$ cat config.mk
export PLATFORM = ihp-sg13g2
export DESIGN_NAME = mass_fork_flat
export DESIGN_NICKNAME = d
export VERILOG_FILES = /design/src/rtl/mass_fork_pkg.sv /design/src/rtl/mass_fork_if.sv /design/src/rtl/mass_fork_clocked_one_shot.sv /design/src/rtl/mass_fork.sv /design/src/flat_wrapper.sv
export SDC_FILE = /design/constraint.sdc
export NUM_CORES = 1
export LEC_CHECK = 0
export ABC_AREA = 1
export BUFFER_PORTS_ARGS = -buffer_cell sg13g2_buf_2
export CAP_MARGIN = 15
export CELL_PAD_IN_SITES_DETAIL_PLACEMENT = 1
export CELL_PAD_IN_SITES_GLOBAL_PLACEMENT = 2
export CORE_AREA = 20 20 83 86
export DETAILED_ROUTE_END_ITERATION = 12
export DIE_AREA = 0 0 103 106
export MAX_ROUTING_LAYER = Metal4
export PLACE_DENSITY = 0.78
export SLEW_MARGIN = 5
export SYNTH_ARGS = -nofsm -noshare
export SYNTH_HDL_FRONTEND = slang
export SYNTH_HIERARCHICAL = 1
export SYNTH_SLANG_ARGS = --single-unit
$ cat constraint.sdc
create_clock -name CLOCK -period 1.7 [get_ports CLOCK]
set_input_delay 0.34 -clock CLOCK [delete_from_list [all_inputs] [get_ports CLOCK]]
set_output_delay 0.34 -clock CLOCK [all_outputs]
set_load 0.02 [all_outputs]
$ cat src/rtl/mass_fork_pkg.sv
// mass_fork_pkg: shared state encoding and default sizing for the mass_fork
// fork/join round controller.
package mass_fork_pkg;

  localparam int unsigned NUM_LANES_DEF      = 4;
  localparam int unsigned TIMEOUT_CYCLES_DEF = 255;

  typedef enum logic [1:0] {
    S_IDLE     = 2'd0,
    S_ISSUE    = 2'd1,
    S_WAIT     = 2'd2,
    S_COMPLETE = 2'd3
  } state_t;

endpackage

$ cat src/rtl/mass_fork_if.sv
// mass_fork_if: request/lane bundle between a round requester (master) and
// the mass_fork controller (slave).
interface mass_fork_if
  import mass_fork_pkg::*;
#(
  parameter int unsigned NUM_LANES = NUM_LANES_DEF
);

  logic                 go;
  logic [NUM_LANES-1:0] lane_mask;
  logic [NUM_LANES-1:0] lane_done;
  logic [NUM_LANES-1:0] start;
  logic                 busy;
  logic [NUM_LANES-1:0] pending;
  logic                 done;
  logic                 timeout;

  modport master (
    output go, lane_mask, lane_done,
    input  start, busy, pending, done, timeout
  );

  modport slave (
    input  go, lane_mask, lane_done,
    output start, busy, pending, done, timeout
  );

endinterface

$ cat src/rtl/mass_fork_clocked_one_shot.sv
// ClockedOneShot: rising-edge detector on a synchronous level. The history
// bit resets to 1 so a level held high across reset release is not seen as
// an edge; the input has to be sampled low once before it can fire.
module ClockedOneShot
  import mass_fork_pkg::*;
(
  input  logic i_clk,
  input  logic i_rst,
  input  logic i_level,
  output logic o_pulse
);

  logic r_prev;

  // remember the level sampled at the previous edge
  always_ff @(posedge i_clk) begin
    if (i_rst) r_prev <= 1'b1;
    else       r_prev <= i_level;
  end

  assign o_pulse = i_level & ~r_prev;

endmodule

$ cat src/rtl/mass_fork.sv
// mass_fork: starts a masked set of worker lanes with a one-cycle pulse and
// waits for every started lane to report done.
// Optional watchdog on the WAIT state: define MASS_FORK_TIMEOUT_EN.
//
//  state      | meaning
//  S_IDLE     | waiting for a go rising edge
//  S_ISSUE    | start pulse to the latched lanes
//  S_WAIT     | collecting lane_done until pending is empty
//  S_COMPLETE | one-cycle done pulse, then back to idle
module mass_fork
  import mass_fork_pkg::*;
#(
  parameter int unsigned NUM_LANES      = NUM_LANES_DEF,
  parameter int unsigned TIMEOUT_CYCLES = TIMEOUT_CYCLES_DEF
) (
  input  logic        CLOCK,
  input  logic        reset,
  mass_fork_if.slave  bus
);

  state_t               r_state;
  state_t               w_state_nxt;
  logic [NUM_LANES-1:0] r_pending;
  logic [NUM_LANES-1:0] w_pend_cleared;
  logic                 w_go_edge;
  logic                 w_timeout_hit;
  logic [NUM_LANES-1:0] w_start;
  logic                 w_busy;
  logic                 w_done;

  ClockedOneShot u_go_edge (
    .i_clk   (CLOCK),
    .i_rst   (reset),
    .i_level (bus.go),
    .o_pulse (w_go_edge)
  );

  // lanes outside the latched mask are already 0 in pending, so their done is moot
  assign w_pend_cleared = r_pending & ~bus.lane_done;

`ifdef MASS_FORK_TIMEOUT_EN
  localparam int unsigned CNT_W = (TIMEOUT_CYCLES > 1) ? $clog2(TIMEOUT_CYCLES) : 1;

  logic [CNT_W-1:0] r_wait_cnt;
  logic             r_timeout;

  // down-counter over WAIT cycles; terminal count 0 marks the last allowed cycle
  always_ff @(posedge CLOCK) begin
    if (reset) begin
      r_wait_cnt <= '0;
    end else if (r_state == S_ISSUE) begin
      r_wait_cnt <= CNT_W'(TIMEOUT_CYCLES - 1);
    end else if ((r_state == S_WAIT) && (r_wait_cnt != '0)) begin
      r_wait_cnt <= r_wait_cnt - 1'b1;
    end
  end

  assign w_timeout_hit = (r_state == S_WAIT) && (r_wait_cnt == '0);

  // timeout pulse; completion on the same edge wins over the watchdog
  always_ff @(posedge CLOCK) begin
    if (reset) r_timeout <= 1'b0;
    else       r_timeout <= w_timeout_hit && (w_pend_cleared != '0);
  end

  assign bus.timeout = r_timeout;
`else
  assign w_timeout_hit = 1'b0;
  assign bus.timeout   = 1'b0;
`endif

  // state register
  always_ff @(posedge CLOCK) begin
    if (reset) r_state <= S_IDLE;
    else       r_state <= w_state_nxt;
  end

  // latch the mask on an accepted go edge, then retire lanes as they report
  always_ff @(posedge CLOCK) begin
    if (reset) begin
      r_pending <= '0;
    end else begin
      case (r_state)
        S_IDLE:           if (w_go_edge) r_pending <= bus.lane_mask;
        S_ISSUE, S_WAIT:  r_pending <= w_pend_cleared;
        default:          r_pending <= r_pending;
      endcase
    end
  end

  // next-state decode
  always_comb begin
    w_state_nxt = r_state;
    case (r_state)
      S_IDLE:     if (w_go_edge) w_state_nxt = S_ISSUE;
      S_ISSUE:    w_state_nxt = (w_pend_cleared == '0) ? S_COMPLETE : S_WAIT;
      S_WAIT: begin
        if (w_pend_cleared == '0) w_state_nxt = S_COMPLETE;
        else if (w_timeout_hit)   w_state_nxt = S_IDLE;
      end
      S_COMPLETE: w_state_nxt = S_IDLE;
      default:    w_state_nxt = S_IDLE;
    endcase
  end

  // outputs decoded from the current state
  always_comb begin
    w_start = '0;
    w_busy  = 1'b0;
    w_done  = 1'b0;
    case (r_state)
      S_ISSUE: begin
        w_start = r_pending;
        w_busy  = 1'b1;
      end
      S_WAIT:     w_busy = 1'b1;
      S_COMPLETE: begin
        w_busy = 1'b1;
        w_done = 1'b1;
      end
      default: ;
    endcase
  end

  assign bus.start   = w_start;
  assign bus.busy    = w_busy;
  assign bus.done    = w_done;
  assign bus.pending = r_pending;

endmodule

$ cat src/flat_wrapper.sv
// flat-port wrapper written by rule: the top's interface ports become plain ports
module mass_fork_flat import mass_fork_pkg::*;
#(
  parameter int unsigned NUM_LANES      = NUM_LANES_DEF,
  parameter int unsigned TIMEOUT_CYCLES = TIMEOUT_CYCLES_DEF
)
  (CLOCK, reset, bus_go, bus_lane_mask, bus_lane_done, bus_start, bus_busy, bus_pending, bus_done, bus_timeout);
  mass_fork_if #(.NUM_LANES(NUM_LANES)) bus_i ();
  input  logic CLOCK;
  input  logic reset;
  input wire logic [$bits(bus_i.go)-1:0] bus_go;
  input wire logic [$bits(bus_i.lane_mask)-1:0] bus_lane_mask;
  input wire logic [$bits(bus_i.lane_done)-1:0] bus_lane_done;
  output wire logic [$bits(bus_i.start)-1:0] bus_start;
  output wire logic [$bits(bus_i.busy)-1:0] bus_busy;
  output wire logic [$bits(bus_i.pending)-1:0] bus_pending;
  output wire logic [$bits(bus_i.done)-1:0] bus_done;
  output wire logic [$bits(bus_i.timeout)-1:0] bus_timeout;
  assign bus_i.go = bus_go;
  assign bus_i.lane_mask = bus_lane_mask;
  assign bus_i.lane_done = bus_lane_done;
  assign bus_start = bus_i.start;
  assign bus_busy = bus_i.busy;
  assign bus_pending = bus_i.pending;
  assign bus_done = bus_i.done;
  assign bus_timeout = bus_i.timeout;
  mass_fork #(.NUM_LANES(NUM_LANES), .TIMEOUT_CYCLES(TIMEOUT_CYCLES)) u_core (.CLOCK(CLOCK), .reset(reset), .bus(bus_i));
endmodule
==> key figures, run 1 <==
STA
  • Worst slew slack as a fraction of its limit: 0.925
  • RSZ-0062 raised after global routing: false
  • Achievable clock frequency: 0.876 GHz
  • Pins over their fanout limit: 0
  • Time the final worst path needs with I/O delays and setup: 1.14 ns
  • Maximum clock skew at final layout: 0.00383 ns
  • Worst hold margin: 0.338 ns
  • Total Negative Setup Slacks: 0 ns
  • Final setup violation count: 0
  • Final-report hold violation count: 0
  • Actual transition at the worst max-transition pin: 0.188 ns
  • Max-slew violation total from the final report: 0
  • Share of the clock period used by the worst path after layout: 0.671

Placement
  • Placed cell area: 0.00110 mm²
  • Final RePlAce weighted congestion: 0.630
  • Count of buffers from port buffering: 20
  • Half-perimeter wire length of the detailed placement result: 1650 µm

Floorplan
  • Die area: 0.0109 mm²
  • Overall die width: 103 µm
  • Y dimension of the die: 106 µm
  • Std cell rows: 16
  • Num tapcells: 0
  • Core Area: 0.00377 mm²
  • I/O pin count: 22
  • Effective utilization at floorplan: 0.235

Power
  • Post-layout power: 0.000670 W
  • Leakage power: 156 nW
  • Sw frac: 0.352
  • Pwr Density: 593 mW/mm²
  • Peak supply drop: 1.92 mV
  • Flop pwr share: 0.486
  • Internal power: 0.000434 W
  • Comb power frac: 0.400
  • Share of total power in the clock network: 0.114
  • Net load switching power: 0.000236 W

Cells and area
  • Final standard cell area without fillers: 0.00113 mm²
  • Final net count: 117
  • Area overhead of the layout relative to synthesis: 27.5%
  • Proportion of layout cells with a drive suffix above 1: 0.276
  • Most common cell after layout, fill and taps aside: sg13g2_buf_2
  • Commonest cells after routing, fill and taps aside: sg13g2_buf_2 (23), sg13g2_nand2_1 (22), sg13g2_inv_1 (15)
  • Number of antenna diodes: 0

Clock network
  • Number of clock sinks seen by CTS: 7
  • CTS clk-pin slew, worst paths: 0.05 ns
  • Clock latency of the later-clocked register in the worst-skew pair: 0.15 ns
  • Cell at the root of the clock tree: sg13g2_buf_2
  • Number of gates resized after CTS: 0
  • Post-CTS setup buffer count: 0
  • Number of buffers added to fix hold violations after cts: 0
  • CTS tree: built
  • Maximum number of buffers from clock root to sink: 2
  • CTS H-tree lvls: 1
  • TritonCTS buffer count: 3

Logic synthesis
  • Mean cell area of the mapped netlist: 11.5 µm²
  • Post-synthesis mux area share: 0
  • Yosys cell types: 18
  • Synthesized area: 885 µm²
  • Fraction of synthesized cell area in xor and xnor cells: 0.0328
  • Proportion of synthesized chip area in sequential cells: 0.387
  • Post-synthesis compound-gate area fraction: 0.0410
  • Gate Count Post-Synth: 77
  • Dominant combinational cell family by area after synthesis: simple AND/OR/NAND/NOR gates
  • Post-synthesis sequential element count: 7
  • Fraction of the mapped netlist area in simple logic gates: 0.400
  • Yosys warning total: 5

Critical path
  • Endpoint class of the critical path: output port
  • Crit Path Category: flip-flop to output port
  • Standard cell with the maximum stage delay on the critical path: sg13g2_dfrbpq_1
  • Required time of the worst setup path: 1.36 ns
  • Arrival @ worst endpoint: 0.80 ns
  • Maximum fanout encountered on the critical timing path: 7
  • Worst path cell trace: nand2b_1 -> nor2_1 -> buf_2
  • Largest incremental delay on the critical path: 0.27 ns
  • Worst Setup Start Kind: flip-flop

Drt
  • Post-route ant nets: 0
  • Number of iterations in the first detailed-routing pass: 2
  • Total wirelength of the detailed-routed design: 1920 µm
  • Drt wl/cell: 18.2 µm
  • Average via count per standard cell: 4.38
  • Drc violations: 0
  • Vias after detailed routing: 460
  • Initial DRC Count: 10

Hold path
  • Worst hold path class: flip-flop to flip-flop

GRT
  • Leftover overflow at the end of global routing: 0
  • GRT Total Usage: 0.0364
  • Number of antenna violations at the first check in global routing: 0
  • Number of global-route vias before repair: 514
  • Maximum number of pins on one net before global-route repair: 8
  • First-pass GRT wire length: 2910 µm

Run
  • Maximum capacitance violations: 0

Run status
  • Outcome: completed
## flip-flops by register name, summed over array words and instances (netlist names)
name                     count
u_core/u_go_edge/r_prev      1
u_core/r_state               2
u_core/bus.pending           4
## power groups by stage
stage | Sequential (W) | Clock (W) | Combinational [W]
2_1_floorplan | 0.000338 | 0 | 0.000174
3_3_place_gp | 0.000328 | 0 | 0.000276
3_5_place_dp | 0.000329 | 0 | 0.000277
4_1_cts | 0.000325 | 0.0000820 | 0.000278
5_1_grt | 0.000331 | 0.0000886 | 0.000305
6_report | 0.000325 | 0.0000764 | 0.000268
## Yosys cell counts, drive strengths merged
cell type | count | area share
xnor2 | 1 | 0.016
nand3 | 2 | 0.020
xor2 | 1 | 0.016
dfrbpq | 7 | 0.39
a21oi | 4 | 0.041
inv | 16 | 0.11
nor3 | 1 | 0.018
nor2 | 12 | 0.11
nand2 | 23 | 0.19
buf | 1 | 0.0082
nor2b | 3 | 0.031
nand2b | 3 | 0.031
tiehi | 2 | 0.016
tielo | 1 | 0.0082
## metrics by stage
step / setup slack [ns] / std cells / util
3_5_place_dp: 0.690 / 101 / 0.290
6_report: 0.559 / 105 / 0.299
3_3_place_gp: 0.710 / 101 / 0.290
4_1_cts: 0.522 / 105 / 0.299
2_1_floorplan: 0.835 / 82 / -
5_1_grt: 0.456 / 105 / 0.299
## kinds of logic after synthesis
family                 after synthesis
buffers and inverters               17
flip-flops                           7
AO/OA/AOI/OAI                        4
AND/OR/NAND/NOR                     44
XOR/XNOR                             2
other                                3
## layer usage
metal   track usage  routed length [µm]  vias up
Metal3       0.0500                 976        0
Metal4            0                   0        0
Metal2       0.0538                 938      188
Metal1            -                   -      272
Metal5            -                   0        -
## cell type report
| cell class | instances | area, µm² |
|---|---|---|
| fill | 309 | 2650 |
| multi-input combinational | 50 | 419 |
| sequential | 7 | 343 |
| timing repair buffer | 20 | 181 |
| inverter | 16 | 94.3 |
| tie | 8 | 58.1 |
| clock buffer | 3 | 27.2 |
| clock inverter | 1 | 5.44 |
## path summary, 6_finish.rpt
path	start	end	slack, ns	cells after the start
hold reg to reg	u_core/bus.pending[1]	u_core/bus.pending[1]	0.34	2
setup reg to reg	u_core/r_state[0]	u_core/bus.pending[0]	0.88	5
setup / recovery	u_core/r_state[0]	bus_start[3]	0.56	3
hold / removal	u_core/bus.pending[1]	u_core/bus.pending[1]	0.34	2
## worst max-delay path: cells and delay by family (launching register included)
family / cells / cell delay [ns]
AND/OR/NAND/NOR: 2 / 0.26
buffers and inverters: 1 / 0.11
flip-flops: 1 / 0.27
Note: power is estimated with default switching activity, not from simulation.
==> run 2, diff against run 1 <==
PLACE_DENSITY = 0.81   (was 0.78)
clock period = 1 ns   (was 1.7 ns; I/O delays follow)
==> key figures, run 2 (synthesis gave the netlist of run 1 again) <==
STA
  • Post-route setup slack: 0.0544 ns
  • Actual transition at the worst max-transition pin: 0.208 ns
  • Time the final worst path needs with I/O delays and setup: 0.946 ns
  • Achievable clock frequency: 1.06 GHz
  • Total Negative Setup Slacks: 0 ns
  • Max-slew violation total from the final report: 0
  • Worst slew slack as a fraction of its limit: 0.917
  • Share of the clock period used by the worst path after layout: 0.946
  • Pins over their fanout limit: 0
  • Final-report hold violation count: 0
  • Maximum clock skew at final layout: 0.00769 ns
  • Final setup violation count: 0

Critical path
  • Maximum fanout encountered on the critical timing path: 6
  • Crit Path Category: flip-flop to output port
  • Source of the critical timing path: u_core/r_state[1]
  • Arrival @ worst endpoint: 0.75 ns
  • Worst Setup Start Kind: flip-flop
  • Required time of the worst setup path: 0.80 ns
  • Startpoint of the most critical register-to-register path: u_core/r_state[0]
  • Endpoint class of the critical path: output port

Clock network
  • CTS clk-pin slew, worst paths: 0.06 ns
  • Maximum number of buffers from clock root to sink: 2
  • Number of clock sinks seen by CTS: 7
  • CTS tree: built
  • Number of buffers added to fix hold violations after cts: 0
  • CTS H-tree lvls: 1
  • TritonCTS buffer count: 3
  • Cell at the root of the clock tree: sg13g2_buf_2
  • Clock latency of the later-clocked register in the worst-skew pair: 0.15 ns

GRT
  • First-pass GRT wire length: 3360 µm
  • GRT Total Usage: 0.0403
  • Number of global-route vias before repair: 542
  • Leftover overflow at the end of global routing: 0
  • Maximum number of pins on one net before global-route repair: 8
  • Number of antenna violations at the first check in global routing: 0

Drt
  • Post-route ant nets: 0
  • Highest metal used: Metal4
  • Metal3 Routed Length: 965 µm
  • Drc violations: 0
  • Average via count per standard cell: 4.49
  • Number of iterations in the first detailed-routing pass: 4
  • Metal4 WL: 15 µm
  • Initial DRC Count: 15
  • Drt wl/cell: 19.8 µm
  • Length of routed wiring on Metal2: 1180 µm
  • Total wirelength of the detailed-routed design: 2160 µm
  • Vias after detailed routing: 489

Power
  • Internal power: 0.000769 W
  • Peak supply drop: 6.12 mV
  • Share of total power in the clock network: 0.113
  • Leakage power: 156 nW
  • Flop pwr share: 0.456
  • Sw frac: 0.357
  • Pwr Density: 1030 mW/mm²
  • Comb power frac: 0.430
  • Net load switching power: 0.000428 W

Floorplan
  • Y dimension of the die: 106 µm
  • Core Area: 0.00377 mm²
  • Std cell rows: 16
  • Effective utilization at floorplan: 0.235
  • Overall die width: 103 µm
  • Num tapcells: 0
  • I/O pin count: 22
  • Die area: 0.0109 mm²

Cells and area
  • Most common cell after layout, fill and taps aside: sg13g2_buf_2
  • Area overhead of the layout relative to synthesis: 31.6%
  • Commonest cells after routing, fill and taps aside: sg13g2_buf_2 (25), sg13g2_nand2_1 (22), sg13g2_inv_1 (15)
  • Final standard cell area without fillers: 0.00116 mm²
  • Number of antenna diodes: 0
  • Proportion of layout cells with a drive suffix above 1: 0.303
  • Final net count: 121
  • Flip-flop count of the largest register after layout: 4
  • Final standard cell utilization of the core: 0.309

Placement
  • Half-perimeter wire length of the detailed placement result: 1820 µm
  • Worst slack, placed: 0.128 ns
  • Placed cell area: 0.00110 mm²
  • Count of buffers from port buffering: 20
  • Final RePlAce weighted congestion: 0.629

Hold path
  • Worst hold path class: input port to flip-flop
  • Min-delay src: bus_go

Run status
  • Outcome: completed

Run
  • Maximum capacitance violations: 0
run 2: worst max-delay path: stages (launching register included):
cell and delay, ns:
sg13g2_dfrbpq_2 0.22, sg13g2_nand2b_1 0.11, sg13g2_buf_1 0.10, sg13g2_nor2b_1 0.06, sg13g2_buf_2 0.11
run 2: per-stage QoR:
| stage | hold slack, ns | std cells | power, W |
|---|---|---|---|
| 2_1_floorplan | 0.253 | 82 | 0.000870 |
| 3_3_place_gp | 0.332 | 101 | 0.00103 |
| 3_5_place_dp | 0.339 | 101 | 0.00104 |
| 4_1_cts | 0.204 | 107 | 0.00120 |
| 5_1_grt | 0.196 | 109 | 0.00129 |
| 6_report | 0.206 | 109 | 0.00120 |
run 2: path summary, 6_finish.rpt:
path | to | slack, ns | cells after the start
setup / recovery | bus_start[1] | 0.05 | 4
hold / removal | u_core/u_go_edge/r_prev | 0.21 | 3
setup reg to reg | u_core/bus.pending[0] | 0.15 | 6
hold reg to reg | u_core/bus.pending[1] | 0.35 | 2
run 2: area by class of cell:
cell class	instances	area, µm²
flip-flops and latches	7	347
clock buffers	3	27.2
inverters	16	94.3
tie cells	8	58.1
fillers	313	2610
repair buffers	24	214
clock inverters	1	5.44
multi-input cells	50	419
run 2: per-layer routing:
metal   vias to the layer above  GRT usage
Metal1                      282          -
Metal4                        0          0
Metal3                        2     0.0464
Metal5                        -          -
Metal2                      205     0.0722
run 2: what timing repair did:
item | in CTS | in global routing
setup buffers | 2 | 2
resized for setup | 1 | 1
gates cloned | 0 | 0
setup endpoints to repair | 4 | 4
pin swaps | 0 | 0
run 2: power groups by stage:
stage          Clock [W]  Sequential [W]  Combinational (W)
2_1_floorplan          0        0.000575           0.000295
3_3_place_gp           0        0.000558           0.000469
3_5_place_dp           0        0.000563           0.000477
4_1_cts         0.000141        0.000559           0.000496
5_1_grt         0.000157        0.000554           0.000584
6_report        0.000136        0.000546           0.000515
==> run 3, diff against run 2 <==
MAX_ROUTING_LAYER = unset   (was Metal4)
==> key figures, run 3 (synthesis gave the netlist of run 1 again) <==
Run status
  • Outcome: completed

Drt
  • Number of iterations in the first detailed-routing pass: 4
  • Total wirelength of the detailed-routed design: 2170 µm
  • Vias after detailed routing: 488
  • Average via count per standard cell: 4.48
  • Drc violations: 0
  • Drt wl/cell: 19.9 µm
  • Initial DRC Count: 14
  • Post-route ant nets: 0

GRT
  • Number of antenna violations at the first check in global routing: 0
  • Leftover overflow at the end of global routing: 0
  • Number of global-route vias before repair: 536
  • First-pass GRT wire length: 3350 µm
  • Maximum number of pins on one net before global-route repair: 8
  • GRT Total Usage: 0.0287

STA
  • Maximum clock skew at final layout: 0.00789 ns
  • Actual transition at the worst max-transition pin: 0.207 ns
  • Final-report hold violation count: 0
  • Max-slew violation total from the final report: 0
  • Final setup violation count: 0
  • Time the final worst path needs with I/O delays and setup: 0.947 ns
  • Share of the clock period used by the worst path after layout: 0.947
  • Pins over their fanout limit: 0
  • Achievable clock frequency: 1.06 GHz
  • Post-route setup slack: 0.0534 ns
  • Worst slew slack as a fraction of its limit: 0.917

Critical path
  • Instance count on the critical path: 4
  • R2R Path End: u_core/bus.pending[0]
  • Endpoint class of the critical path: output port
  • Startpoint of the most critical register-to-register path: u_core/r_state[0]
  • Standard cell with the maximum stage delay on the critical path: sg13g2_dfrbpq_2
  • Required time of the worst setup path: 0.80 ns
  • Worst Reg2Reg Path Length in Cells: 6
  • Crit Path Category: flip-flop to output port
  • Minimum setup slack among reg-to-reg paths: 0.15 ns
  • Worst Setup EP: bus_start[1]
  • Crit-path leading delay family: flip-flops
  • Arrival @ worst endpoint: 0.75 ns
  • Count of buffer and inverter cells on the critical path: 2
  • Worst path cell trace: nand2b_1 -> buf_1 -> nor2b_1 -> buf_2
  • Worst Setup Start Kind: flip-flop
  • Source of the critical timing path: u_core/r_state[1]
  • Maximum fanout encountered on the critical timing path: 6
  • Largest incremental delay on the critical path: 0.22 ns

Cells and area
  • Most common cell after layout, fill and taps aside: sg13g2_buf_2
  • Final net count: 121
  • Number of antenna diodes: 0
  • Proportion of layout cells with a drive suffix above 1: 0.303
  • Area overhead of the layout relative to synthesis: 31.6%
  • Final standard cell area without fillers: 0.00116 mm²
  • Filler instances: 313
  • Final standard cell utilization of the core: 0.309
  • Commonest cells after routing, fill and taps aside: sg13g2_buf_2 (25), sg13g2_nand2_1 (22), sg13g2_inv_1 (15)
  • Flip-flop count of the largest register after layout: 4

Power
  • Post-layout power: 0.00120 W
  • Internal power: 0.000769 W
  • Leakage power: 156 nW
  • Share of total power in the clock network: 0.114
  • Net load switching power: 0.000428 W
  • Peak supply drop: 6.15 mV
  • Flop pwr share: 0.456
  • Sw frac: 0.358
  • Pwr Density: 1030 mW/mm²
  • Comb power frac: 0.430

Floorplan
  • Core Area: 0.00377 mm²
  • Die area: 0.0109 mm²
  • I/O pin count: 22
  • Std cell rows: 16
  • Overall die width: 103 µm
  • Effective utilization at floorplan: 0.235
  • Y dimension of the die: 106 µm
  • Num tapcells: 0

Clock network
  • CTS clk-pin slew, worst paths: 0.06 ns
  • Maximum number of buffers from clock root to sink: 2
  • Number of buffers added to fix hold violations after cts: 0
  • Cell at the root of the clock tree: sg13g2_buf_2
  • CTS tree: built
  • Clock latency of the later-clocked register in the worst-skew pair: 0.15 ns
  • Number of clock sinks seen by CTS: 7
  • CTS H-tree lvls: 1
  • TritonCTS buffer count: 3

Placement
  • Final RePlAce weighted congestion: 0.509
  • Placed cell area: 0.00110 mm²
  • Count of buffers from port buffering: 20
  • Worst slack, placed: 0.128 ns
  • Half-perimeter wire length of the detailed placement result: 1820 µm

Run
  • Maximum capacitance violations: 0

Hold path
  • Worst hold path class: input port to flip-flop
-- run 3: power by group through the flow --
stage               registers, W  clock network (W)  logic (W)
CTS                     0.000559           0.000141   0.000496
global placement        0.000558                  0   0.000469
floorplan               0.000575                  0   0.000295
global route            0.000554           0.000157   0.000584
finish                  0.000546           0.000136   0.000515
detailed placement      0.000563                  0   0.000477
-- run 3: metal layers --
| metal | track usage | routed length (µm) | vias to the layer above | part of all wire |
|---|---|---|---|---|
| Metal5 | 0 | 0 | - | 0 |
| Metal2 | 0.0722 | 1180 | 204 | 0.55 |
| Metal1 | - | - | 282 | - |
| Metal3 | 0.0464 | 968 | 2 | 0.45 |
| Metal4 | 0 | 15 | 0 | 0.0069 |
-- run 3: per-stage QoR --
stage | std cells | setup TNS [ns] | hold WS, ns
floorplan | 82 | 0 | 0.253
global placement | 101 | 0 | 0.332
detailed placement | 101 | 0 | 0.339
CTS | 107 | 0 | 0.204
global route | 109 | -0.0204 | 0.196
finish | 109 | 0 | 0.205
-- run 3: repair_timing --
action                                  CTS  global route
hold endpoints to repair                  0             0
setup buffers                             2             2
resized for setup                         1             1
endpoints found under the setup margin    4             4
-- run 3: tightest hold or removal path: stages --
cell	delay (ns)
sg13g2_buf_2	0.07
sg13g2_inv_4	0.03
sg13g2_nand2_2	0.04
-- run 3: final cells by class --
type / count / area (µm²) / share of cell area
multi-input combinational: 50 / 419 / 0.360
sequential: 7 / 347 / 0.298
timing repair buffer: 24 / 214 / 0.184
inverter: 16 / 94.3 / 0.0810
tie: 8 / 58.1 / 0.0498
clock buffer: 3 / 27.2 / 0.0234
clock inverter: 1 / 5.44 / 0.00467
-- run 3: worst min-delay path by stage --
stage	from	endpoint	slack, ns	cells past startpoint
4_1_cts	bus_go	u_core/u_go_edge/r_prev	0.20	3
2_1_floorplan	reset	u_core/bus.pending[1]	0.25	1
3_5_place_dp	u_core/bus.pending[1]	u_core/bus.pending[1]	0.34	2
6_report	bus_go	u_core/u_go_edge/r_prev	0.21	3
5_1_grt	bus_go	u_core/u_go_edge/r_prev	0.20	3
3_3_place_gp	u_core/bus.pending[1]	u_core/bus.pending[1]	0.33	2
